The PDK used here is IHP SG13G2 with a modified .lib file: the timing, capacitance and power values were changed, while the .lef, .gds and wire RC files are unchanged. All results below are for the modified .lib, and differ from what the original PDK gives.

--- src/rtl/ddfs_pkg.sv ---
// Shared types, default widths and helpers for the DDFS generator.
package ddfs_pkg;

  typedef enum logic [1:0] {
    WAVE_SINE = 2'd0,
    WAVE_TRI  = 2'd1,
    WAVE_SAW  = 2'd2,
    WAVE_SQR  = 2'd3
  } wave_t;

  localparam int DEF_ACC_W  = 24;
  localparam int DEF_ADDR_W = 8;
  localparam int DEF_DATA_W = 12;
  localparam int DEF_OUT_W  = 10;

  // Offset-binary code for zero amplitude at a given width.
  function automatic int unsigned MIDSCALE(input int unsigned w);
    return 32'd1 << (w - 1);
  endfunction

endpackage

--- src/rtl/sin_qrom.sv ---
// Quarter-wave sine ROM, one-cycle synchronous read. Entries are sampled at
// half-step offsets so that mirrored quadrants reproduce the same set of
// magnitudes and the folded wave stays symmetric.
module sin_qrom #(
  parameter int ADDR_W = 8,
  parameter int DATA_W = 12
) (
  input  logic              clk,
  input  logic [ADDR_W-1:0] addr_i,
  output logic [DATA_W-2:0] data_o
);

  localparam int  DEPTH = 1 << ADDR_W;
  localparam int  RW    = DATA_W - 1;
  localparam real PI    = 3.14159265358979323846;
  localparam real AMP   = real'((1 << (DATA_W - 1)) - 1);

  logic [RW-1:0] rom [DEPTH];
  logic [RW-1:0] data_q;

  for (genvar k = 0; k < DEPTH; k++) begin : g_rom
    localparam real V = AMP * $sin(PI / 2.0 * (real'(k) + 0.5) / real'(DEPTH));
    assign rom[k] = RW'($rtoi(V + 0.5));
  end

  // Registered table read.
  always_ff @(posedge clk) data_q <= rom[addr_i];

  assign data_o = data_q;

endmodule

--- src/rtl/ddfs_gen.sv ---
// Pipelined DDFS: S1 accumulate + capture controls, S2 phase/fold/ROM read,
// S3 amplitude scale + offset-binary output register.
// Assumes ADDR_W+2 >= 8 (square duty compare) and DATA_W >= ADDR_W+2.
module ddfs_gen import ddfs_pkg::*; #(
  parameter int ACC_W  = DEF_ACC_W,
  parameter int ADDR_W = DEF_ADDR_W,
  parameter int DATA_W = DEF_DATA_W,
  parameter int OUT_W  = DEF_OUT_W
) (
  input  logic              clk,
  input  logic              rst_n,
  input  logic              sample_en,
  input  logic [ACC_W-1:0]  fw,
  input  logic              fw_load,
  input  logic [ADDR_W+1:0] phase_ofs,
  input  logic              phase_clr,
  input  logic [1:0]        wave_sel,
  input  logic [7:0]        duty,
  input  logic [7:0]        amp,
  output logic [OUT_W-1:0]  q,
  output logic              q_valid,
  output logic              wrap
);

  localparam int PW     = ADDR_W + 2;
  localparam int PRW    = DATA_W + 10;
  localparam int STAGES = 3;
  localparam logic signed [DATA_W-1:0] M_POS = DATA_W'((1 << (DATA_W - 1)) - 1);
  localparam logic signed [DATA_W-1:0] M_NEG = -M_POS;

  // ---------------- S1: accumulator and control capture ----------------
  logic [ACC_W-1:0] acc_q, acc_d, fw_act_q, fw_act_d, fw_pend_q, fw_pend_d, fw_eff;
  logic [ACC_W:0]   sum;
  logic             pend_q, pend_d, clr_q, clr_d, wrap1_q, wrap1_d;
  wave_t            wave1_q, wave2_q;
  logic [7:0]       duty1_q, amp1_q, amp2_q;
  logic [STAGES:1]  vld_pipe;

  // Next-state for accumulator, pending word and clear request.
  always_comb begin
    fw_eff    = pend_q ? fw_pend_q : fw_act_q;
    sum       = {1'b0, acc_q} + {1'b0, fw_eff};
    acc_d     = acc_q;
    fw_act_d  = fw_act_q;
    fw_pend_d = fw_pend_q;
    pend_d    = pend_q;
    clr_d     = clr_q;
    wrap1_d   = wrap1_q;
    if (sample_en) begin
      acc_d    = clr_q ? '0 : sum[ACC_W-1:0];
      wrap1_d  = clr_q | sum[ACC_W];
      fw_act_d = fw_eff;
      pend_d   = 1'b0;
      clr_d    = 1'b0;
    end
    // A load coinciding with a sample only takes effect on the next sample.
    if (fw_load) begin
      fw_pend_d = fw;
      pend_d    = 1'b1;
    end
    if (phase_clr) clr_d = 1'b1;
  end

  // S1 state and per-sample control capture.
  always_ff @(posedge clk or negedge rst_n) begin
    if (!rst_n) begin
      acc_q     <= '0;
      fw_act_q  <= '0;
      fw_pend_q <= '0;
      pend_q    <= 1'b0;
      clr_q     <= 1'b0;
      wrap1_q   <= 1'b0;
      wave1_q   <= WAVE_SINE;
      duty1_q   <= '0;
      amp1_q    <= '0;
    end else begin
      acc_q     <= acc_d;
      fw_act_q  <= fw_act_d;
      fw_pend_q <= fw_pend_d;
      pend_q    <= pend_d;
      clr_q     <= clr_d;
      wrap1_q   <= wrap1_d;
      if (sample_en) begin
        wave1_q <= wave_t'(wave_sel);
        duty1_q <= duty;
        amp1_q  <= amp;
      end
    end
  end

  // ---------------- S2: phase, quadrant fold, ROM read ----------------
  logic [PW-1:0]     p;
  logic [1:0]        qd;
  logic [ADDR_W-1:0] idx, rom_addr;
  logic [ADDR_W:0]   tri_mag;
  logic [DATA_W-2:0] tri_rep, rom_data;
  logic              tri_neg;
  logic signed [DATA_W-1:0] alt_d, alt2_q;
  logic              neg2_q, wrap2_q;

  assign p        = acc_q[ACC_W-1 -: PW] + phase_ofs;
  assign qd       = p[PW-1 -: 2];
  assign idx      = p[ADDR_W-1:0];
  assign rom_addr = qd[0] ? ~idx : idx;
  // Triangle magnitude is odd-valued so p and its mirror land on the same code.
  assign tri_mag  = {~rom_addr, 1'b1};
  assign tri_neg  = ~(qd[1] ^ qd[0]);

  // Stretch the triangle magnitude to full scale by bit replication.
  for (genvar j = 0; j < DATA_W - 1; j++) begin : g_rep
    assign tri_rep[j] = tri_mag[ADDR_W - ((DATA_W - 2 - j) % (ADDR_W + 1))];
  end

  sin_qrom #(.ADDR_W(ADDR_W), .DATA_W(DATA_W)) u_rom (
    .clk    (clk),
    .addr_i (rom_addr),
    .data_o (rom_data)
  );

  // Non-sine waveforms are formed directly from the phase.
  always_comb begin
    alt_d = '0;
    case (wave1_q)
      WAVE_TRI: alt_d = tri_neg ? -$signed({1'b0, tri_rep}) : $signed({1'b0, tri_rep});
      WAVE_SAW: alt_d = DATA_W'({~p[PW-1], p[PW-2:0]}) << (DATA_W - PW);
      WAVE_SQR: alt_d = (p[PW-1 -: 8] < duty1_q) ? M_POS : M_NEG;
      default:  alt_d = '0;
    endcase
  end

  // S2 pipeline registers, aligned with the ROM output.
  always_ff @(posedge clk or negedge rst_n) begin
    if (!rst_n) begin
      alt2_q  <= '0;
      neg2_q  <= 1'b0;
      wrap2_q <= 1'b0;
      wave2_q <= WAVE_SINE;
      amp2_q  <= '0;
    end else begin
      alt2_q  <= alt_d;
      neg2_q  <= qd[1];
      wrap2_q <= wrap1_q;
      wave2_q <= wave1_q;
      amp2_q  <= amp1_q;
    end
  end

  // ---------------- S3: amplitude scale and output ----------------
  logic signed [DATA_W-1:0] s3, sc;
  logic [8:0]               amp_p1;
  logic signed [9:0]        amp_s;
  logic [OUT_W-1:0]         q_q, q_d;
  logic                     wrap_q;

  // Select sine (sign-restored ROM) or the precomputed waveform.
  always_comb begin
    if (wave2_q == WAVE_SINE)
      s3 = neg2_q ? -$signed({1'b0, rom_data}) : $signed({1'b0, rom_data});
    else
      s3 = alt2_q;
  end

  assign amp_p1 = {1'b0, amp2_q} + 9'd1;
  assign amp_s  = $signed({1'b0, amp_p1});
  assign sc     = DATA_W'((PRW'(s3) * PRW'(amp_s)) >>> 8);
  assign q_d    = OUT_W'({~sc[DATA_W-1], sc[DATA_W-2:0]} >> (DATA_W - OUT_W));

  // Valid shift register and output register; q holds between samples.
  always_ff @(posedge clk or negedge rst_n) begin
    if (!rst_n) begin
      vld_pipe <= '0;
      q_q      <= OUT_W'(MIDSCALE(OUT_W));
      wrap_q   <= 1'b0;
    end else begin
      vld_pipe <= {vld_pipe[STAGES-1:1], sample_en};
      wrap_q   <= vld_pipe[2] & wrap2_q;
      if (vld_pipe[2]) q_q <= q_d;
    end
  end

  assign q       = q_q;
  assign q_valid = vld_pipe[STAGES];
  assign wrap    = wrap_q;

endmodule
--- config.mk ---
export PLATFORM = ihp-sg13g2
export DESIGN_NAME = ddfs_gen
export DESIGN_NICKNAME = d
export VERILOG_FILES = /design/src/rtl/ddfs_pkg.sv /design/src/rtl/sin_qrom.sv /design/src/rtl/ddfs_gen.sv
export SDC_FILE = /design/constraint.sdc
export NUM_CORES = 1
export LEC_CHECK = 0
export BUFFER_PORTS_ARGS = -buffer_cell sg13g2_buf_2
export CAP_MARGIN = 15
export CELL_PAD_IN_SITES_DETAIL_PLACEMENT = 1
export CELL_PAD_IN_SITES_GLOBAL_PLACEMENT = 2
export CORE_AREA = 18 18 304 307
export CTS_BUF_LIST = sg13g2_buf_16
export CTS_CLUSTER_DIAMETER = 200
export DETAILED_ROUTE_END_ITERATION = 6
export DIE_AREA = 0 0 322 325
export LIB_FILES = /design/modified/sg13g2_stdcell_typ_1p20V_25C.lib
export PLACE_DENSITY = 0.83
export SYNTH_ARGS = -nofsm -noshare
export SYNTH_HDL_FRONTEND = slang
export SYNTH_HIERARCHICAL = 1
export SYNTH_SLANG_ARGS = --single-unit
--- constraint.sdc ---
create_clock -name clk -period 2.8 [get_ports clk]
set_input_delay 0.14 -clock clk [delete_from_list [all_inputs] [get_ports clk]]
set_output_delay 0.14 -clock clk [all_outputs]
set_load 0.03 [all_outputs]
--- ihp-sg13g2_excerpts/config.mk ---
# Excerpt of ihp-sg13g2/config.mk
# The design's config.mk overrides what is set with ?=.
export DONT_USE_CELLS += \
sg13g2_lgcp_1 \
sg13g2_sighold \
sg13g2_slgcp_1 \
sg13g2_dfrbp_2
export CORE_MARGIN ?= 17.5
export PLACE_DENSITY ?= 0.65
export MIN_ROUTING_LAYER    ?= Metal2
export MAX_ROUTING_LAYER    ?= Metal5
--- ihp-sg13g2_excerpts/tech.lef ---
# Excerpt of ihp-sg13g2/lef/sg13g2_tech.lef
LAYER Metal2
  TYPE ROUTING ;
  DIRECTION VERTICAL ;
  PITCH 0.48 ;
  WIDTH 0.20 ;
END Metal2
LAYER Metal3
  TYPE ROUTING ;
  DIRECTION HORIZONTAL ;
  PITCH 0.42 ;
  WIDTH 0.20 ;
END Metal3
LAYER Metal4
  TYPE ROUTING ;
  DIRECTION VERTICAL ;
  PITCH 0.48 ;
  WIDTH 0.20 ;
END Metal4
LAYER Metal5
  TYPE ROUTING ;
  DIRECTION HORIZONTAL ;
  PITCH 0.42 ;
  WIDTH 0.20 ;
END Metal5
# Excerpt of ihp-sg13g2/lef/sg13g2_stdcell.lef
SITE CoreSite
  CLASS CORE ;
  SIZE 0.48 BY 3.78 ;
END CoreSite
--- ihp-sg13g2_excerpts/setRC.tcl ---
# Excerpt of ihp-sg13g2/setRC.tcl
# Resistance in kohm and capacitance in pF, per um of wire. Final timing uses extracted values instead.
set_layer_rc -layer Metal2 -resistance 2.53519E-03 -capacitance 1.69121E-04
set_layer_rc -layer Metal3 -resistance 1.54329E-03 -capacitance 1.82832E-04
set_layer_rc -layer Metal4 -resistance 6.31424E-04 -capacitance 1.66454E-04
set_layer_rc -layer Metal5 -resistance 6.84051E-04 -capacitance 8.57431E-05
set_wire_rc -signal -resistance 2.07259E-03 -capacitance 1.73072E-04
set_wire_rc -clock -resistance 2.48603E-03 -capacitance 1.44812E-04
--- ihp-sg13g2_excerpts/modified/cells.lib ---
/* Modified .lib (not the original IHP SG13G2 values) */
/* An excerpt, not the whole library; the values are the modified ones that the flow read. Cells:
   for some kinds of gate, the type with the most total area after synthesis of run 1. Some cells of
   the worst setup path after synthesis of run 1 are included. Some of that path's arcs have their
   delay table, with only the index points near the path's slews and loads. Of an arc's conditions,
   only those that set its delay on the path are kept. The other tables are samples, cut to their
   first index points. Everything else is left out. */
/* /design/modified/sg13g2_stdcell_typ_1p20V_25C.lib (modified) */
library (sg13g2_stdcell_typ_1p20V_25C) {
  delay_model : table_lookup;
  capacitive_load_unit (1,pf);
  leakage_power_unit : "1pW";
  time_unit : "1ns";
  voltage_unit : "1V";
  input_threshold_pct_fall : 50;
  input_threshold_pct_rise : 50;
  nom_voltage : 1.2;
  output_threshold_pct_fall : 50;
  output_threshold_pct_rise : 50;
  slew_lower_threshold_pct_fall : 20;
  slew_lower_threshold_pct_rise : 20;
  slew_upper_threshold_pct_fall : 80;
  slew_upper_threshold_pct_rise : 80;
  power_lut_template (POWER_7x7ds1) {
    variable_1 : input_transition_time;
    variable_2 : total_output_net_capacitance;
  }
  lu_table_template (TIMING_DELAY_7x7ds1) {
    variable_1 : input_net_transition;
    variable_2 : total_output_net_capacitance;
  }
  power_lut_template (passive_POWER_7x1ds1) {
    variable_1 : input_transition_time;
  }
  cell (sg13g2_a21oi_1) {
    area : 9.072;
    cell_leakage_power : 174.005;
    pin (Y) {
      direction : "output";
      function : "!((A1*A2)+B1)";
      timing () {
        related_pin : "A1";
        timing_sense : negative_unate;
        timing_type : combinational;
        cell_rise (TIMING_DELAY_7x7ds1) {
          index_1 ("0.0186, 0.0966, 0.174");
          index_2 ("0.001, 0.0234");
          values ( \
            "0.032368, 0.123305", \
            "0.050127, 0.145702", \
            "0.0598483, 0.164532" \
          );
        }
      }
    }
    pin (A1) {
      direction : "input";
      capacitance : 0.00220016;
      rise_capacitance : 0.00217972;
      fall_capacitance : 0.0022206;
    }
    pin (A2) {
      direction : "input";
      capacitance : 0.00222613;
      rise_capacitance : 0.00225995;
      fall_capacitance : 0.00219231;
    }
    pin (B1) {
      direction : "input";
      capacitance : 0.00210115;
      rise_capacitance : 0.00215262;
      fall_capacitance : 0.00204969;
    }
  }
  cell (sg13g2_and2_1) {
    area : 9.072;
    cell_leakage_power : 176.141;
    pin (X) {
      direction : "output";
      function : "(A*B)";
      timing () {
        related_pin : "A";
        timing_sense : positive_unate;
        timing_type : combinational;
        cell_rise (TIMING_DELAY_7x7ds1) {
          index_1 ("0.0186, 0.0966");
          index_2 ("0.001, 0.0234, 0.039");
          values ( \
            "0.0411044, 0.0837508, 0.110847", \
            "0.0610621, 0.104312, 0.131361" \
          );
        }
      }
    }
    pin (A) {
      direction : "input";
      capacitance : 0.0020849;
      rise_capacitance : 0.00208638;
      fall_capacitance : 0.00208341;
    }
    pin (B) {
      direction : "input";
      capacitance : 0.00207962;
      rise_capacitance : 0.00212339;
      fall_capacitance : 0.00203585;
    }
  }
  cell (sg13g2_buf_1) {
    area : 7.2576;
    cell_leakage_power : 153.341;
    pin (X) {
      direction : "output";
      function : "A";
    }
    pin (A) {
      direction : "input";
      capacitance : 0.00165227;
      rise_capacitance : 0.00167369;
      fall_capacitance : 0.00163086;
    }
  }
  cell (sg13g2_buf_8) {
    area : 23.5872;
    pin (X) {
      direction : "output";
      function : "A";
      timing () {
        related_pin : "A";
        timing_sense : positive_unate;
        timing_type : combinational;
        cell_fall (TIMING_DELAY_7x7ds1) {
          index_1 ("0.0186, 0.0966, 0.174");
          index_2 ("0.001, 0.1872, 0.312");
          values ( \
            "0.0598888, 0.122155, 0.156087", \
            "0.0951881, 0.158603, 0.192593", \
            "0.11869, 0.184161, 0.218165" \
          );
        }
      }
    }
    pin (A) {
      direction : "input";
      capacitance : 0.00625302;
      rise_capacitance : 0.00635746;
      fall_capacitance : 0.00614859;
    }
  }
  cell (sg13g2_dfrbpq_1) {
    area : 48.9888;
    cell_leakage_power : 581.988;
    pin (Q) {
      direction : "output";
      function : "IQ";
      timing () {
        related_pin : "CLK";
        timing_sense : non_unate;
        timing_type : rising_edge;
        cell_rise (TIMING_DELAY_7x7ds1) {
          index_1 ("0.0186, 0.0966");
          index_2 ("0.001, 0.0234");
          values ( \
            "0.12036, 0.170598", \
            "0.14929, 0.199971" \
          );
        }
      }
    }
    pin (CLK) {
      direction : "input";
      capacitance : 0.00232653;
      rise_capacitance : 0.00249425;
      fall_capacitance : 0.00213085;
      internal_power () {
        rise_power (passive_POWER_7x1ds1) {
          index_1 ("0.0186, 0.0966, 0.174");
          values ( \
            "0.0130352, 0.0125794, 0.0126105" \
          );
        }
      }
    }
    pin (D) {
      direction : "input";
      capacitance : 0.00119248;
      rise_capacitance : 0.00118401;
      fall_capacitance : 0.00120096;
    }
    pin (RESET_B) {
      direction : "input";
      capacitance : 0.00427279;
      rise_capacitance : 0.00428114;
      fall_capacitance : 0.00426584;
    }
    ff (IQ,IQN) {
      clear : "RESET_B'";
      clocked_on : "CLK";
      next_state : "D";
    }
  }
  cell (sg13g2_inv_1) {
    area : 5.4432;
    cell_leakage_power : 74.9738;
    pin (Y) {
      direction : "output";
      function : "!(A)";
      timing () {
        related_pin : "A";
        timing_sense : negative_unate;
        timing_type : combinational;
        cell_rise (TIMING_DELAY_7x7ds1) {
          index_1 ("0.0186, 0.0966");
          index_2 ("0.001, 0.0234");
          values ( \
            "0.0102824, 0.0424484", \
            "0.0199167, 0.0636895" \
          );
        }
      }
    }
    pin (A) {
      direction : "input";
      capacitance : 0.00215059;
      rise_capacitance : 0.0021894;
      fall_capacitance : 0.00211178;
    }
  }
  cell (sg13g2_mux2_1) {
    area : 18.144;
    cell_leakage_power : 445.874;
    pin (X) {
      direction : "output";
      function : "(!S*A0)+(S*A1)";
      timing () {
        related_pin : "A1";
        timing_sense : positive_unate;
        timing_type : combinational;
        cell_fall (TIMING_DELAY_7x7ds1) {
          index_1 ("0.0186, 0.0966, 0.174");
          index_2 ("0.001, 0.0234, 0.039");
          values ( \
            "0.059166, 0.104778, 0.127664", \
            "0.0784917, 0.124707, 0.147711", \
            "0.0931464, 0.140657, 0.16383" \
          );
        }
      }
    }
    pin (A0) {
      direction : "input";
      capacitance : 0.0020298;
      rise_capacitance : 0.0020608;
      fall_capacitance : 0.0019988;
    }
    pin (A1) {
      direction : "input";
      capacitance : 0.00210577;
      rise_capacitance : 0.00213664;
      fall_capacitance : 0.00207489;
    }
    pin (S) {
      direction : "input";
      capacitance : 0.00368673;
      rise_capacitance : 0.00372051;
      fall_capacitance : 0.00365294;
    }
  }
  cell (sg13g2_nand2_1) {
    area : 7.2576;
    cell_leakage_power : 99.9321;
    pin (Y) {
      direction : "output";
      function : "!(A*B)";
    }
    pin (A) {
      direction : "input";
      capacitance : 0.00265506;
      rise_capacitance : 0.00269343;
      fall_capacitance : 0.00261668;
    }
    pin (B) {
      direction : "input";
      capacitance : 0.00273987;
      rise_capacitance : 0.00284835;
      fall_capacitance : 0.00263138;
    }
  }
  cell (sg13g2_nand4_1) {
    area : 10.8864;
    pin (Y) {
      direction : "output";
      function : "!(A*B*C*D)";
      timing () {
        related_pin : "D";
        timing_sense : negative_unate;
        timing_type : combinational;
        cell_fall (TIMING_DELAY_7x7ds1) {
          index_1 ("0.0186, 0.0966");
          index_2 ("0.001, 0.0234");
          values ( \
            "0.0638764, 0.200885", \
            "0.0837714, 0.223288" \
          );
        }
      }
    }
    pin (A) {
      direction : "input";
      capacitance : 0.00264135;
      rise_capacitance : 0.00267027;
      fall_capacitance : 0.00261241;
    }
    pin (B) {
      direction : "input";
      capacitance : 0.00276951;
      rise_capacitance : 0.00285842;
      fall_capacitance : 0.00268059;
    }
    pin (C) {
      direction : "input";
      capacitance : 0.00278674;
      rise_capacitance : 0.00288735;
      fall_capacitance : 0.00268614;
    }
    pin (D) {
      direction : "input";
      capacitance : 0.00275939;
      rise_capacitance : 0.00287157;
      fall_capacitance : 0.00264723;
    }
  }
  cell (sg13g2_nor2_1) {
    area : 7.2576;
    cell_leakage_power : 84.582;
    pin (Y) {
      direction : "output";
      function : "!(A+B)";
    }
    pin (A) {
      direction : "input";
      capacitance : 0.00261498;
      rise_capacitance : 0.00259047;
      fall_capacitance : 0.00263949;
    }
    pin (B) {
      direction : "input";
      capacitance : 0.00251039;
      rise_capacitance : 0.00257378;
      fall_capacitance : 0.00244699;
    }
  }
  cell (sg13g2_nor4_2) {
    area : 21.7728;
    pin (Y) {
      direction : "output";
      function : "!(A+B+C+D)";
      timing () {
        related_pin : "B";
        timing_sense : negative_unate;
        timing_type : combinational;
        cell_rise (TIMING_DELAY_7x7ds1) {
          index_1 ("0.0186, 0.0966, 0.174");
          index_2 ("0.001, 0.0468, 0.078");
          values ( \
            "0.0659692, 0.23635, 0.350748", \
            "0.0816986, 0.252903, 0.36753", \
            "0.0919361, 0.266068, 0.380938" \
          );
        }
      }
    }
    pin (A) {
      direction : "input";
      capacitance : 0.00495264;
      rise_capacitance : 0.00489542;
      fall_capacitance : 0.00500984;
    }
    pin (B) {
      direction : "input";
      capacitance : 0.00491676;
      rise_capacitance : 0.00490184;
      fall_capacitance : 0.00493167;
    }
    pin (C) {
      direction : "input";
      capacitance : 0.00487797;
      rise_capacitance : 0.00490213;
      fall_capacitance : 0.00485381;
    }
    pin (D) {
      direction : "input";
      capacitance : 0.00475921;
      rise_capacitance : 0.00491806;
      fall_capacitance : 0.00460036;
    }
  }
  cell (sg13g2_o21ai_1) {
    area : 9.072;
    cell_leakage_power : 135.505;
    pin (Y) {
      direction : "output";
      function : "!((A1+A2)*B1)";
      timing () {
        related_pin : "A2";
        timing_sense : negative_unate;
        timing_type : combinational;
        cell_rise (TIMING_DELAY_7x7ds1) {
          index_1 ("0.0186, 0.0966");
          index_2 ("0.001, 0.0234");
          values ( \
            "0.0514657, 0.1904", \
            "0.0773497, 0.221753" \
          );
        }
      }
      internal_power () {
        related_pin : "B1";
        rise_power (POWER_7x7ds1) {
          index_1 ("0.0186, 0.0966");
          index_2 ("0.001, 0.0234");
          values ( \
            "0.00138091, 0.00179967", \
            "0.00125586, 0.00160722" \
          );
        }
      }
    }
    pin (A1) {
      direction : "input";
      capacitance : 0.00306811;
      rise_capacitance : 0.0031524;
      fall_capacitance : 0.00298382;
    }
    pin (A2) {
      direction : "input";
      capacitance : 0.00303995;
      rise_capacitance : 0.00321006;
      fall_capacitance : 0.00286983;
    }
    pin (B1) {
      direction : "input";
      capacitance : 0.00292076;
      rise_capacitance : 0.00300265;
      fall_capacitance : 0.00283887;
    }
  }
  cell (sg13g2_or3_1) {
    area : 12.7008;
    cell_leakage_power : 121.923;
    pin (X) {
      direction : "output";
      function : "(A+B+C)";
      timing () {
        related_pin : "C";
        timing_sense : positive_unate;
        timing_type : combinational;
        cell_rise (TIMING_DELAY_7x7ds1) {
          index_1 ("0.0186, 0.0966, 0.174");
          index_2 ("0.001, 0.0234, 0.039");
          values ( \
            "0.0501955, 0.109045, 0.147586", \
            "0.082456, 0.142105, 0.180767", \
            "0.102724, 0.163426, 0.202297" \
          );
        }
      }
    }
    pin (A) {
      direction : "input";
      capacitance : 0.0022051;
      rise_capacitance : 0.00221409;
      fall_capacitance : 0.00219611;
    }
    pin (B) {
      direction : "input";
      capacitance : 0.00214849;
      rise_capacitance : 0.00217972;
      fall_capacitance : 0.00211725;
    }
    pin (C) {
      direction : "input";
      capacitance : 0.00204262;
      rise_capacitance : 0.00212448;
      fall_capacitance : 0.00196076;
    }
  }
  cell (sg13g2_tiehi) {
    area : 7.2576;
    cell_leakage_power : 116.132;
    pin (L_HI) {
      direction : "output";
      function : "1";
    }
  }
  cell (sg13g2_xnor2_1) {
    area : 14.5152;
    cell_leakage_power : 214.244;
    pin (Y) {
      direction : "output";
      function : "!(A^B)";
      timing () {
        related_pin : "B";
        timing_sense : positive_unate;
        timing_type : combinational;
        when : "A";
        cell_fall (TIMING_DELAY_7x7ds1) {
          index_1 ("0.0186, 0.0966");
          index_2 ("0.001, 0.0234, 0.039");
          values ( \
            "0.0575519, 0.130552, 0.18145", \
            "0.0831664, 0.158097, 0.20917" \
          );
        }
      }
      internal_power () {
        related_pin : "B";
        rise_power (POWER_7x7ds1) {
          index_1 ("0.0186, 0.0966, 0.174");
          index_2 ("0.001, 0.0234, 0.039");
          values ( \
            "0.00763647, 0.00760474, 0.00743148", \
            "0.00731277, 0.00746412, 0.00742734", \
            "0.00731813, 0.0074775, 0.00742471" \
          );
        }
      }
    }
    pin (A) {
      direction : "input";
      capacitance : 0.00444121;
      rise_capacitance : 0.00446743;
      fall_capacitance : 0.00441499;
    }
    pin (B) {
      direction : "input";
      capacitance : 0.00401976;
      rise_capacitance : 0.00403659;
      fall_capacitance : 0.00400294;
    }
  }
}
Results with the modified .lib:
# Cells and area after synthesis of run 1, for the excerpt's cell types
# synth_cell_usage
cell_type	count	area_um2
dfrbpq_1	142	6956.4
o21ai_1	258	2340.6
xnor2_1	157	2278.9
mux2_1	104	1887.0
a21oi_1	197	1787.2
nand2_1	213	1545.9
nor2_1	181	1313.6
buf_1	170	1233.8
buf_8	35	825.6
and2_1	48	435.5
inv_1	69	375.6
or3_1	25	317.5
nand4_1	21	228.6
nor4_2	4	87.1
tiehi	1	7.3
other types (26)	710	8222.4
all cells	2335	29842.8

# Worst setup path after synthesis of run 1, arc by arc
# OpenSTA, ideal clock, no wires.
# synth_launch
path_kind	reg-to-reg
launch_clock_arrival_ns	0.0000
# synth_path_arcs
cell_type	pins	edge_in_out	in_slew_ns	load_cap_pF	arc_delay_ns	out_arrival_ns
dfrbpq_1	CLK to Q	rise to rise	0.0000	0.0127	0.1396	0.1396
buf_16	A to X	rise to rise	0.0477	0.0331	0.0726	0.2121
nand4_1	D to Y	rise to fall	0.0224	0.0026	0.0746	0.2867
buf_4	A to X	fall to fall	0.0529	0.0254	0.0911	0.3778
or3_1	B to X	fall to fall	0.0334	0.0062	0.1341	0.5119
buf_8	A to X	fall to fall	0.0390	0.0179	0.0748	0.5867
a221oi_1	A2 to Y	fall to rise	0.0219	0.0064	0.1157	0.7024
buf_8	A to X	rise to rise	0.1024	0.0144	0.0958	0.7982
or3_1	C to X	rise to rise	0.0236	0.0064	0.0663	0.8646
buf_8	A to X	rise to rise	0.0343	0.0096	0.0635	0.9281
a221oi_1	B2 to Y	rise to fall	0.0183	0.0026	0.0390	0.9671
buf_4	A to X	fall to fall	0.0483	0.0097	0.0786	1.0457
[... 8 more ...]	--	--	--	--	--	--
or3_1	C to X	fall to fall	0.0210	0.0029	0.1066	1.7589
o21ai_1	A2 to Y	fall to rise	0.0302	0.0056	0.0838	1.8428
nand3_1	A to Y	rise to fall	0.0815	0.0029	0.0590	1.9018
o21ai_1	A2 to Y	fall to rise	0.0458	0.0064	0.0942	1.9960
buf_8	A to X	rise to rise	0.0896	0.0156	0.0913	2.0873
o21ai_1	A1 to Y	rise to fall	0.0235	0.0049	0.0570	2.1443
nor4_2	B to Y	fall to rise	0.0434	0.0057	0.0886	2.2329
o21ai_1	A1 to Y	rise to fall	0.0696	0.0075	0.0819	2.3148
a21oi_1	A1 to Y	fall to rise	0.0595	0.0032	0.0509	2.3657
o21ai_1	A2 to Y	rise to fall	0.0407	0.0040	0.0519	2.4177
xnor2_1	B to Y	fall to fall	0.0434	0.0021	0.0692	2.4869
mux2_1	A1 to X	fall to fall	0.0295	0.0012	0.0623	2.5492
# synth_path_end
t_arrival_ns	2.5492
required_ns	2.7096
slack_ns	0.1604

Results with the modified .lib:
==> flow_summary.yaml, run 1 <==
synthesis:
  synth_seq_area_share_pct: 23.3
  yosys_warnings: 4
  synth_top_flop_cell: "dfrbpq_1"
  synth_area_sq_um: 29800
  yosysUniqueCellTypes: 41
  syn_area_per_cell_sq_um: 12.8
  synthCells: 2335
  ys_seq_elements: 142
worst_setup_path:
  critPathTopFamily: "compound AO/OA/AOI/OAI gates"
  cp.buffers_inverters: 7
  worst_setup_path_end_kind: "register"
  worstPathMaxFanout: 5
  path_class: "reg -> reg"
  r2r_start: "amp2_q[2]"
  critPathLaunchType: "register"
  slowest_stage: "dfrbpq_1"
  cpPeakStageDelay_ns: 0.15
  startpoint: "amp2_q[2]"
  cpMostUsedCell: "o21ai_1"
  crit_required_ns: 2.96
  arrival_ns: 2.88
global_route:
  antenna_found_initial: 0
  first_global_vias: 17199
  grt_max_degree: 17
  grt_pass1_wl_mm: 116
  grt_overflow_total: 0
  grt_usage_pct: 9.14
clocking:
  clkTransAtPathRegs_ns: 0.02
  h-tree-depth: 5
  tritoncts: "done"
  cts_buffers: 49
  clock_latency_ns: 0.25
  cts_root_buffer: "buf_16"
  clockBufferDepth: 3
  cts_sinks: 142
worst_hold_path:
  min-delay-start: "fw[22]"
  hp-class: "in -> reg"
sta:
  finalCritPeriodShare_pct: 97.1
  relSlewSlack_pct: 87.4
  finalSetupViolations: 0
  fmax_mhz: 368
  fin_crit_ns: 2.72
  fin_setup_tns_ns: 0
  hold_ws_ns: 0.0417
  fin_skew_ns: 0.00965
  hold_viol_final: 0
  maxSlewViolCount: 0
  max_slew.worst_pin.slew_ns: 0.315
  drv_fanout: 1
  rsz0062_at_grt: "yes"
floorplanning:
  dieArea_sq_um: 105000
  core_area_sq_um: 82000
  rows: 76
  start_util_pct: 36.4
  die_y_um: 325
  taps: 0
  die_w_um: 322
  boundaryPins: 69
detailed_routing:
  vias: 17685
  drt_iter0_markers: 1187
  dr.pass1.iters: 5
  wl_metal2_mm: 40.8
  antenna_left: 0
  wl_per_cell_um: 29.5
  topRoutingLayerUsed: "Metal5"
  via_per_inst: 6.72
  drc_errors: 0
  routed-wl-metal4_mm: 4.10
  wirelength_mm: 77.6
  wl_metal3_mm: 32.6
cells_and_area:
  fill_cells: 6100
  drive_above_1_share_pct: 11.1
  final_common_cell: "buf_1"
  seq_area_sq_um: 6970
  n_antenna_cell: 0
  fin_area_sq_um: 33700
  nets: 2676
  multiInputGateArea_sq_um: 19300
  area_delta_synth_final_pct: 12.8
  final_cell_mix: "buf_1 (340), o21ai_1 (258), nand2_1 (201)"
place:
  gp_congestion: 0.535
  port_buffers: 68
  place_hpwl_mm: 59.1
  dpl-instance-area_sq_um: 29300
run:
  cap_violations: 0
run_status:
  failed_checks: "fanout limit"
  status: "complete, but fails checks"
[worst reg2reg max path, delay by kind of cell (launching register included)]
family | cells | stage delay [ns]
flip-flops | 1 | 0.15
AO/OA/AOI/OAI | 11 | 1.01
multiplexers | 1 | 0.07
AND/OR/NAND/NOR | 9 | 0.66
XOR/XNOR | 1 | 0.07
buffers and inverters | 7 | 0.69
[metal layers]
metal   up-vias  GRT usage, %
Metal5        -             0
Metal4       11         0.353
Metal3      597          14.0
Metal2     8394          23.0
Metal1     8683             -
[cells in the mapped netlist (67+ instances only)]
library cell	count	area (sq um)
a21oi_1	197	1790
buf_1	170	1230
a221oi_1	69	1000
nand2_1	213	1550
nor2_1	181	1310
o21ai_1	258	2340
mux2_1	104	1890
inv_1	69	376
dfrbpq_1	142	6960
nand3_1	67	608
xnor2_1	157	2280
buf_2	67	608
[state kept, by name, indices dropped and copies added, names as in the netlist]
register / flops
amp2_q: 8
duty1_q: 8
acc_q: 24
vld_pipe: 3
wrap1_q: 1
wave1_q: 2
u_rom/data_o: 11
amp1_q: 8
wrap2_q: 1
fw_pend_q: 24
wave2_q: 2
wrap: 1
alt2_q: 12
fw_act_q: 24
clr_q: 1
neg2_q: 1
q: 10
pend_q: 1
[path summary, 6_finish.rpt]
check	endpoint	slack, ns	depth (start not counted)
worst max-delay path	q[8]	0.08	29
worst min-delay path	fw_pend_q[22]	0.04	2
worst min register to register	vld_pipe[2]	0.15	0
worst max register to register	q[8]	0.08	29
min in group asynchronous	amp1_q[3]	0.10	1
max in group asynchronous	fw_pend_q[21]	1.82	5
[cell type report]
cell class,count,area share [%]
Clock buffer,49,6.60
Clock inverter,14,0.226
Inverter,71,1.16
Multi-Input combinational cell,1806,57.3
Sequential cell,142,20.7
Tie cell,11,0.237
Timing Repair Buffer,538,13.8
[timing repair]
item / CTS / global route
hold endpoints to repair: 29 / 9
setup buffers: 10 / 130
hold buffers: 29 / 9
resized for setup: 2 / 106
cloned: 0 / 0
pin swaps: 4 / 114
endpoints found under the setup margin: 4 / 16
[kinds of logic (layout without fill, tap and decap cells)]
kind of cell / after synthesis / in the layout / share of synthesized area [%]
and+or+nand+nor: 832 / 832 / 24.5
buffers and inverters: 386 / 672 / 12.9
muxes: 105 / 105 / 6.45
AOI/OAI and AO/OA: 651 / 651 / 22.3
xor gates and xnor gates: 218 / 218 / 10.6
other: 1 / 11 / 0.0243
DFF: 142 / 142 / 23.3
[through the flow]
| stage | cells | worst slack [ns] | util [%] |
|---|---|---|---|
| floorplan | 2345 | 0.160 | - |
| global placement | 2391 | 0.0135 | 35.7 |
| detailed placement | 2391 | -0.0504 | 35.7 |
| CTS | 2493 | 0.0102 | 39.2 |
| global route | 2631 | -0.139 | 41.0 |
| finish | 2631 | 0.0822 | 41.0 |
Power of run 1 is not shown: default switching activity piles up to over one toggle a cycle in this logic, so the estimate is an artifact.
==> inputs of run 2 (changes only) <==
--- a/config.mk
+++ b/config.mk
@@ -14,8 +14,9 @@
 export CTS_CLUSTER_DIAMETER = 200
 export DETAILED_ROUTE_END_ITERATION = 6
 export DIE_AREA = 0 0 322 325
+export HOLD_SLACK_MARGIN = 0.12
 export LIB_FILES = /design/modified/sg13g2_stdcell_typ_1p20V_25C.lib
-export PLACE_DENSITY = 0.83
+export PLACE_DENSITY_LB_ADDON = 0.1
 export SYNTH_ARGS = -nofsm -noshare
 export SYNTH_HDL_FRONTEND = slang
 export SYNTH_HIERARCHICAL = 1
==> constraint.sdc (replaced) <==
create_clock -name clk -period 2.8 [get_ports clk]
set_input_delay 0.42 -clock clk [delete_from_list [all_inputs] [get_ports clk]]
set_output_delay 0.42 -clock clk [all_outputs]
set_load 0.03 [all_outputs]
Results with the modified .lib:
==> flow_summary.yaml, run 2 (same netlist as run 1, synthesis figures left out) <==
clocking:
  cts_sinks: 142
  clockBufferDepth: 3
  hold_buffers: 0
  clkTransAtPathRegs_ns: 0.02
  tritoncts: "done"
  clock_latency_ns: 0.26
  cts_buffers: 49
  h-tree-depth: 5
  cts_root_buffer: "buf_16"
cells_and_area:
  final_common_cell: "buf_1"
  nets: 2689
  n_antenna_cell: 0
  fill_cells: 6168
  largestRegisters: "acc_q (24), fw_act_q (24), fw_pend_q (24)"
  final_core_util_pct: 40.4
  area_delta_synth_final_pct: 11.1
  drive_above_1_share_pct: 8.85
  final_cell_mix: "buf_1 (411), o21ai_1 (258), nand2_1 (212)"
sta:
  hold_viol_final: 0
  finalCritPeriodShare_pct: 97.4
  relSlewSlack_pct: 86.4
  fin_setup_tns_ns: 0
  fin_skew_ns: 0.0112
  worst_slack_ns: 0.0741
  fin_crit_ns: 2.73
  maxSlewViolCount: 0
  rsz0062_at_grt: "yes"
  drv_fanout: 1
  fmax_mhz: 367
  finalSetupViolations: 0
  max_slew.worst_pin.slew_ns: 0.341
detailed_routing:
  wl_per_cell_um: 29.9
  antenna_left: 0
  dr.pass1.iters: 6
  drt_iter0_markers: 1117
  routed-wl-metal4_mm: 2.03
  vias: 17198
  drc_errors: 0
  topRoutingLayerUsed: "Metal5"
  via_per_inst: 6.50
  wl_metal2_mm: 42.8
  wirelength_mm: 79.0
  wl_metal3_mm: 34.1
worst_hold_path:
  holdPathEnd: "vld_pipe[2]"
  hp-class: "reg -> reg"
  holdPathStages: 0
  min-delay-start: "vld_pipe[1]"
floorplanning:
  start_util_pct: 36.4
  boundaryPins: 69
  core_area_sq_um: 82000
  dieArea_sq_um: 105000
  die_y_um: 325
  taps: 0
  rows: 76
  die_w_um: 322
global_route:
  first_global_vias: 17794
  antenna_found_initial: 0
  grt_pass1_wl_mm: 122
  grt_max_degree: 17
  grt_overflow_total: 0
  grt_usage_pct: 9.75
worst_setup_path:
  cp.buffers_inverters: 4
  path_class: "reg -> reg"
  crit_required_ns: 2.97
  r2r_start: "neg2_q"
  worstPathMaxFanout: 5
  rr_worst_depth: 26
  slowest_stage: "or4_1"
  regToRegSetupSlack_ns: 0.07
  arrival_ns: 2.89
  cpMostUsedCell: "xnor2_1"
  critPathTopFamily: "XOR/XNOR gates"
  r2r-end: "q[8]"
  critPathLaunchType: "register"
  worst_setup_path_end_kind: "register"
  cpPeakStageDelay_ns: 0.27
run_status:
  status: "complete, but fails checks"
  failed_checks: "fanout limit"
run:
  cap_violations: 0
place:
  gp_congestion: 0.525
  pre_cts_slack_ns: -0.102
  port_buffers: 68
  place_hpwl_mm: 64.5
[run 2: cell types whose count changed in the layout (fill, tap and decap cells not counted), moves of 11 or more]
cell and change:
a21oi_1 +11, a21oi_2 -11, buf_1 +71, buf_2 -14, dlygate4sd3_1 -38, nand2_1 +11
nand2_2 -11
[run 2: final cells by class]
cell class	instances	area, sq um	area share, %
inverter	71	390	1.18
tie	11	79.8	0.241
timing repair buffer	551	4290	12.9
multi-input combinational	1806	19100	57.7
sequential	142	6960	21.0
clock inverter	14	76.2	0.230
clock buffer	49	2220	6.70
[run 2: metal layers]
metal   up-vias  GRT usage [%]
Metal5        -              0
Metal4        9         0.0682
Metal2     8147           24.4
Metal3      343           15.4
Metal1     8699              -
[run 2: worst max-delay path by stage]
stage          slack [ns]  depth (start not counted)              end       startpoint
3_3_place_gp        -0.08                         24  u_rom/data_o[6]     phase_ofs[0]
6_report             0.07                         26             q[8]           neg2_q
4_1_cts             0.005                         28             q[8]        amp2_q[0]
2_1_floorplan        0.16                         31             q[8]        amp2_q[3]
5_1_grt             -0.21                         25             q[8]  u_rom/data_o[0]
3_5_place_dp        -0.10                         24  u_rom/data_o[6]     phase_ofs[0]
[run 2: stage by stage]
step | hold WS (ns) | area (sq um) | instances
finish | 0.141 | 33100 | 2644
global route | 0.137 | 33100 | 2644
CTS | 0.133 | 32800 | 2618
detailed placement | 0.141 | 30500 | 2553
global placement | 0.140 | 30500 | 2553
floorplan | 0.140 | 29900 | 2345
[run 2: repair_timing]
action | CTS | global route
setup buffers | 2 | 27
pin swaps | 1 | 36
resized for setup | 2 | 25
setup endpoints to repair | 2 | 15
Power of run 2 is left out for the same reason.
==> inputs of run 3 (changes only) <==
--- a/config.mk
+++ b/config.mk
@@ -9,11 +9,11 @@
 export CAP_MARGIN = 15
 export CELL_PAD_IN_SITES_DETAIL_PLACEMENT = 1
 export CELL_PAD_IN_SITES_GLOBAL_PLACEMENT = 2
-export CORE_AREA = 18 18 304 307
+export CORE_AREA = 20 20 306 309
 export CTS_BUF_LIST = sg13g2_buf_16
 export CTS_CLUSTER_DIAMETER = 200
 export DETAILED_ROUTE_END_ITERATION = 6
-export DIE_AREA = 0 0 322 325
+export DIE_AREA = 0 0 326 329
 export HOLD_SLACK_MARGIN = 0.12
 export LIB_FILES = /design/modified/sg13g2_stdcell_typ_1p20V_25C.lib
 export PLACE_DENSITY_LB_ADDON = 0.1
Results with the modified .lib:
==> flow_summary.yaml, run 3 (same netlist as run 1, synthesis figures left out) <==
place:
  gp_congestion: 0.523
  pre_cts_slack_ns: -0.134
  place_hpwl_mm: 65.1
  port_buffers: 68
  dpl-instance-area_sq_um: 30700
sta:
  hold_ws_ns: 0.143
  worst_slack_ns: 0.00112
  finalCritPeriodShare_pct: 100
  fin_skew_ns: 0.0133
  max_slew.worst_pin.slew_ns: 0.294
  fmax_mhz: 357
  fin_crit_ns: 2.80
  relSlewSlack_pct: 88.3
  maxSlewViolCount: 0
  drv_fanout: 1
  hold_viol_final: 0
  rsz0062_at_grt: "yes"
  finalSetupViolations: 0
detailed_routing:
  wirelength_mm: 79.0
  drc_errors: 0
  antenna_left: 0
  via_per_inst: 6.42
  vias: 17102
  dr.pass1.iters: 5
  wl_per_cell_um: 29.7
  drt_iter0_markers: 788
floorplanning:
  taps: 0
  dieArea_sq_um: 107000
  boundaryPins: 69
  core_area_sq_um: 81000
  die_y_um: 329
  start_util_pct: 36.9
  die_w_um: 326
  rows: 75
clocking:
  clock_latency_ns: 0.26
  hold_buffers: 0
  cts_sinks: 142
  clockBufferDepth: 3
  clkTransAtPathRegs_ns: 0.02
  tritoncts: "done"
  h-tree-depth: 5
  cts_root_buffer: "buf_16"
  cts_buffers: 49
cells_and_area:
  final_cell_mix: "buf_1 (405), o21ai_1 (258), nand2_1 (213)"
  final_common_cell: "buf_1"
  area_delta_synth_final_pct: 11.8
  largestRegisters: "acc_q (24), fw_act_q (24), fw_pend_q (24)"
  n_antenna_cell: 0
  nets: 2709
  fin_area_sq_um: 33400
  final_core_util_pct: 41.2
  drive_above_1_share_pct: 9.61
global_route:
  antenna_found_initial: 0
  grt_max_degree: 17
  grt_pass1_wl_mm: 122
  first_global_vias: 17765
  grt_overflow_total: 0
  grt_usage_pct: 9.52
run:
  cap_violations: 0
run_status:
  failed_checks: "fanout limit"
  status: "complete, but fails checks"
worst_setup_path:
  arrival_ns: 2.96
  path_class: "reg -> reg"
  worst_setup_path_end_kind: "register"
  worstPathMaxFanout: 8
  crit_required_ns: 2.97
  critPathLaunchType: "register"
worst_hold_path:
  hp-class: "reg -> reg"
## run 3: path summary, 6_finish.rpt
check,cells after the start,endpoint,from,slack [ns]
max reg2reg,26,q[8],u_rom/data_o[0],0.001
max,26,q[8],u_rom/data_o[0],0.001
min,0,vld_pipe[2],vld_pipe[1],0.14
max in group asynchronous,5,duty1_q[4],rst_n,1.60
min reg2reg,0,vld_pipe[2],vld_pipe[1],0.14
min in group asynchronous,1,acc_q[12],rst_n,0.36
## run 3: timing repair
action / in CTS / in global routing
hold endpoints to repair: 0 / 0
pin swaps: 9 / 23
endpoints found under the setup margin: 5 / 15
setup buffers: 16 / 16
gates resized for setup: 9 / 22
## run 3: per-layer routing
layer / global-route usage (%) / wire (um) / up-vias
Metal1: - / - / 8749
Metal2: 23.8 / 42300 / 7996
Metal3: 15.0 / 34400 / 350
Metal4: 0.188 / 2240 / 7
Metal5: 0 / 41 / -
## run 3: area by class of cell
class | count | area [sq um]
multi-input combinational | 1806 | 19100
fill | 6078 | 47600
clock inverter | 14 | 76.2
sequential | 142 | 6960
tie | 11 | 79.8
clock buffer | 49 | 2220
inverter | 71 | 390
timing repair buffer | 571 | 4510
## run 3: stage by stage
step,TNS (ns),instances
final,0,2664
after global routing,-0.753,2664
after CTS,0,2649
after detailed placement,-0.900,2570
after global placement,-0.296,2570
after floorplan,0,2345
## run 3: critical path: stages (launching register included)
cell and delay [ns]:
dfrbpq_1 0.18, nor4_2 0.17, nor4_1 0.06, or3_2 0.25
buf_1 0.12, a21o_1 0.09, a21o_1 0.10, nor4_2 0.10
or3_1 0.10, a22oi_1 0.12, buf_1 0.10, o21ai_1 0.08
nand3b_1 0.11, buf_2 0.11, and3_1 0.05, or3_1 0.13
nand3_1 0.04, nand3_1 0.06, o21ai_1 0.12, buf_2 0.12
o21ai_1 0.07, nor4_2 0.10, o21ai_1 0.10, a21oi_1 0.06
o21ai_1 0.07, xnor2_1 0.07, mux2_1 0.06
Power of run 3 is left out for the same reason.
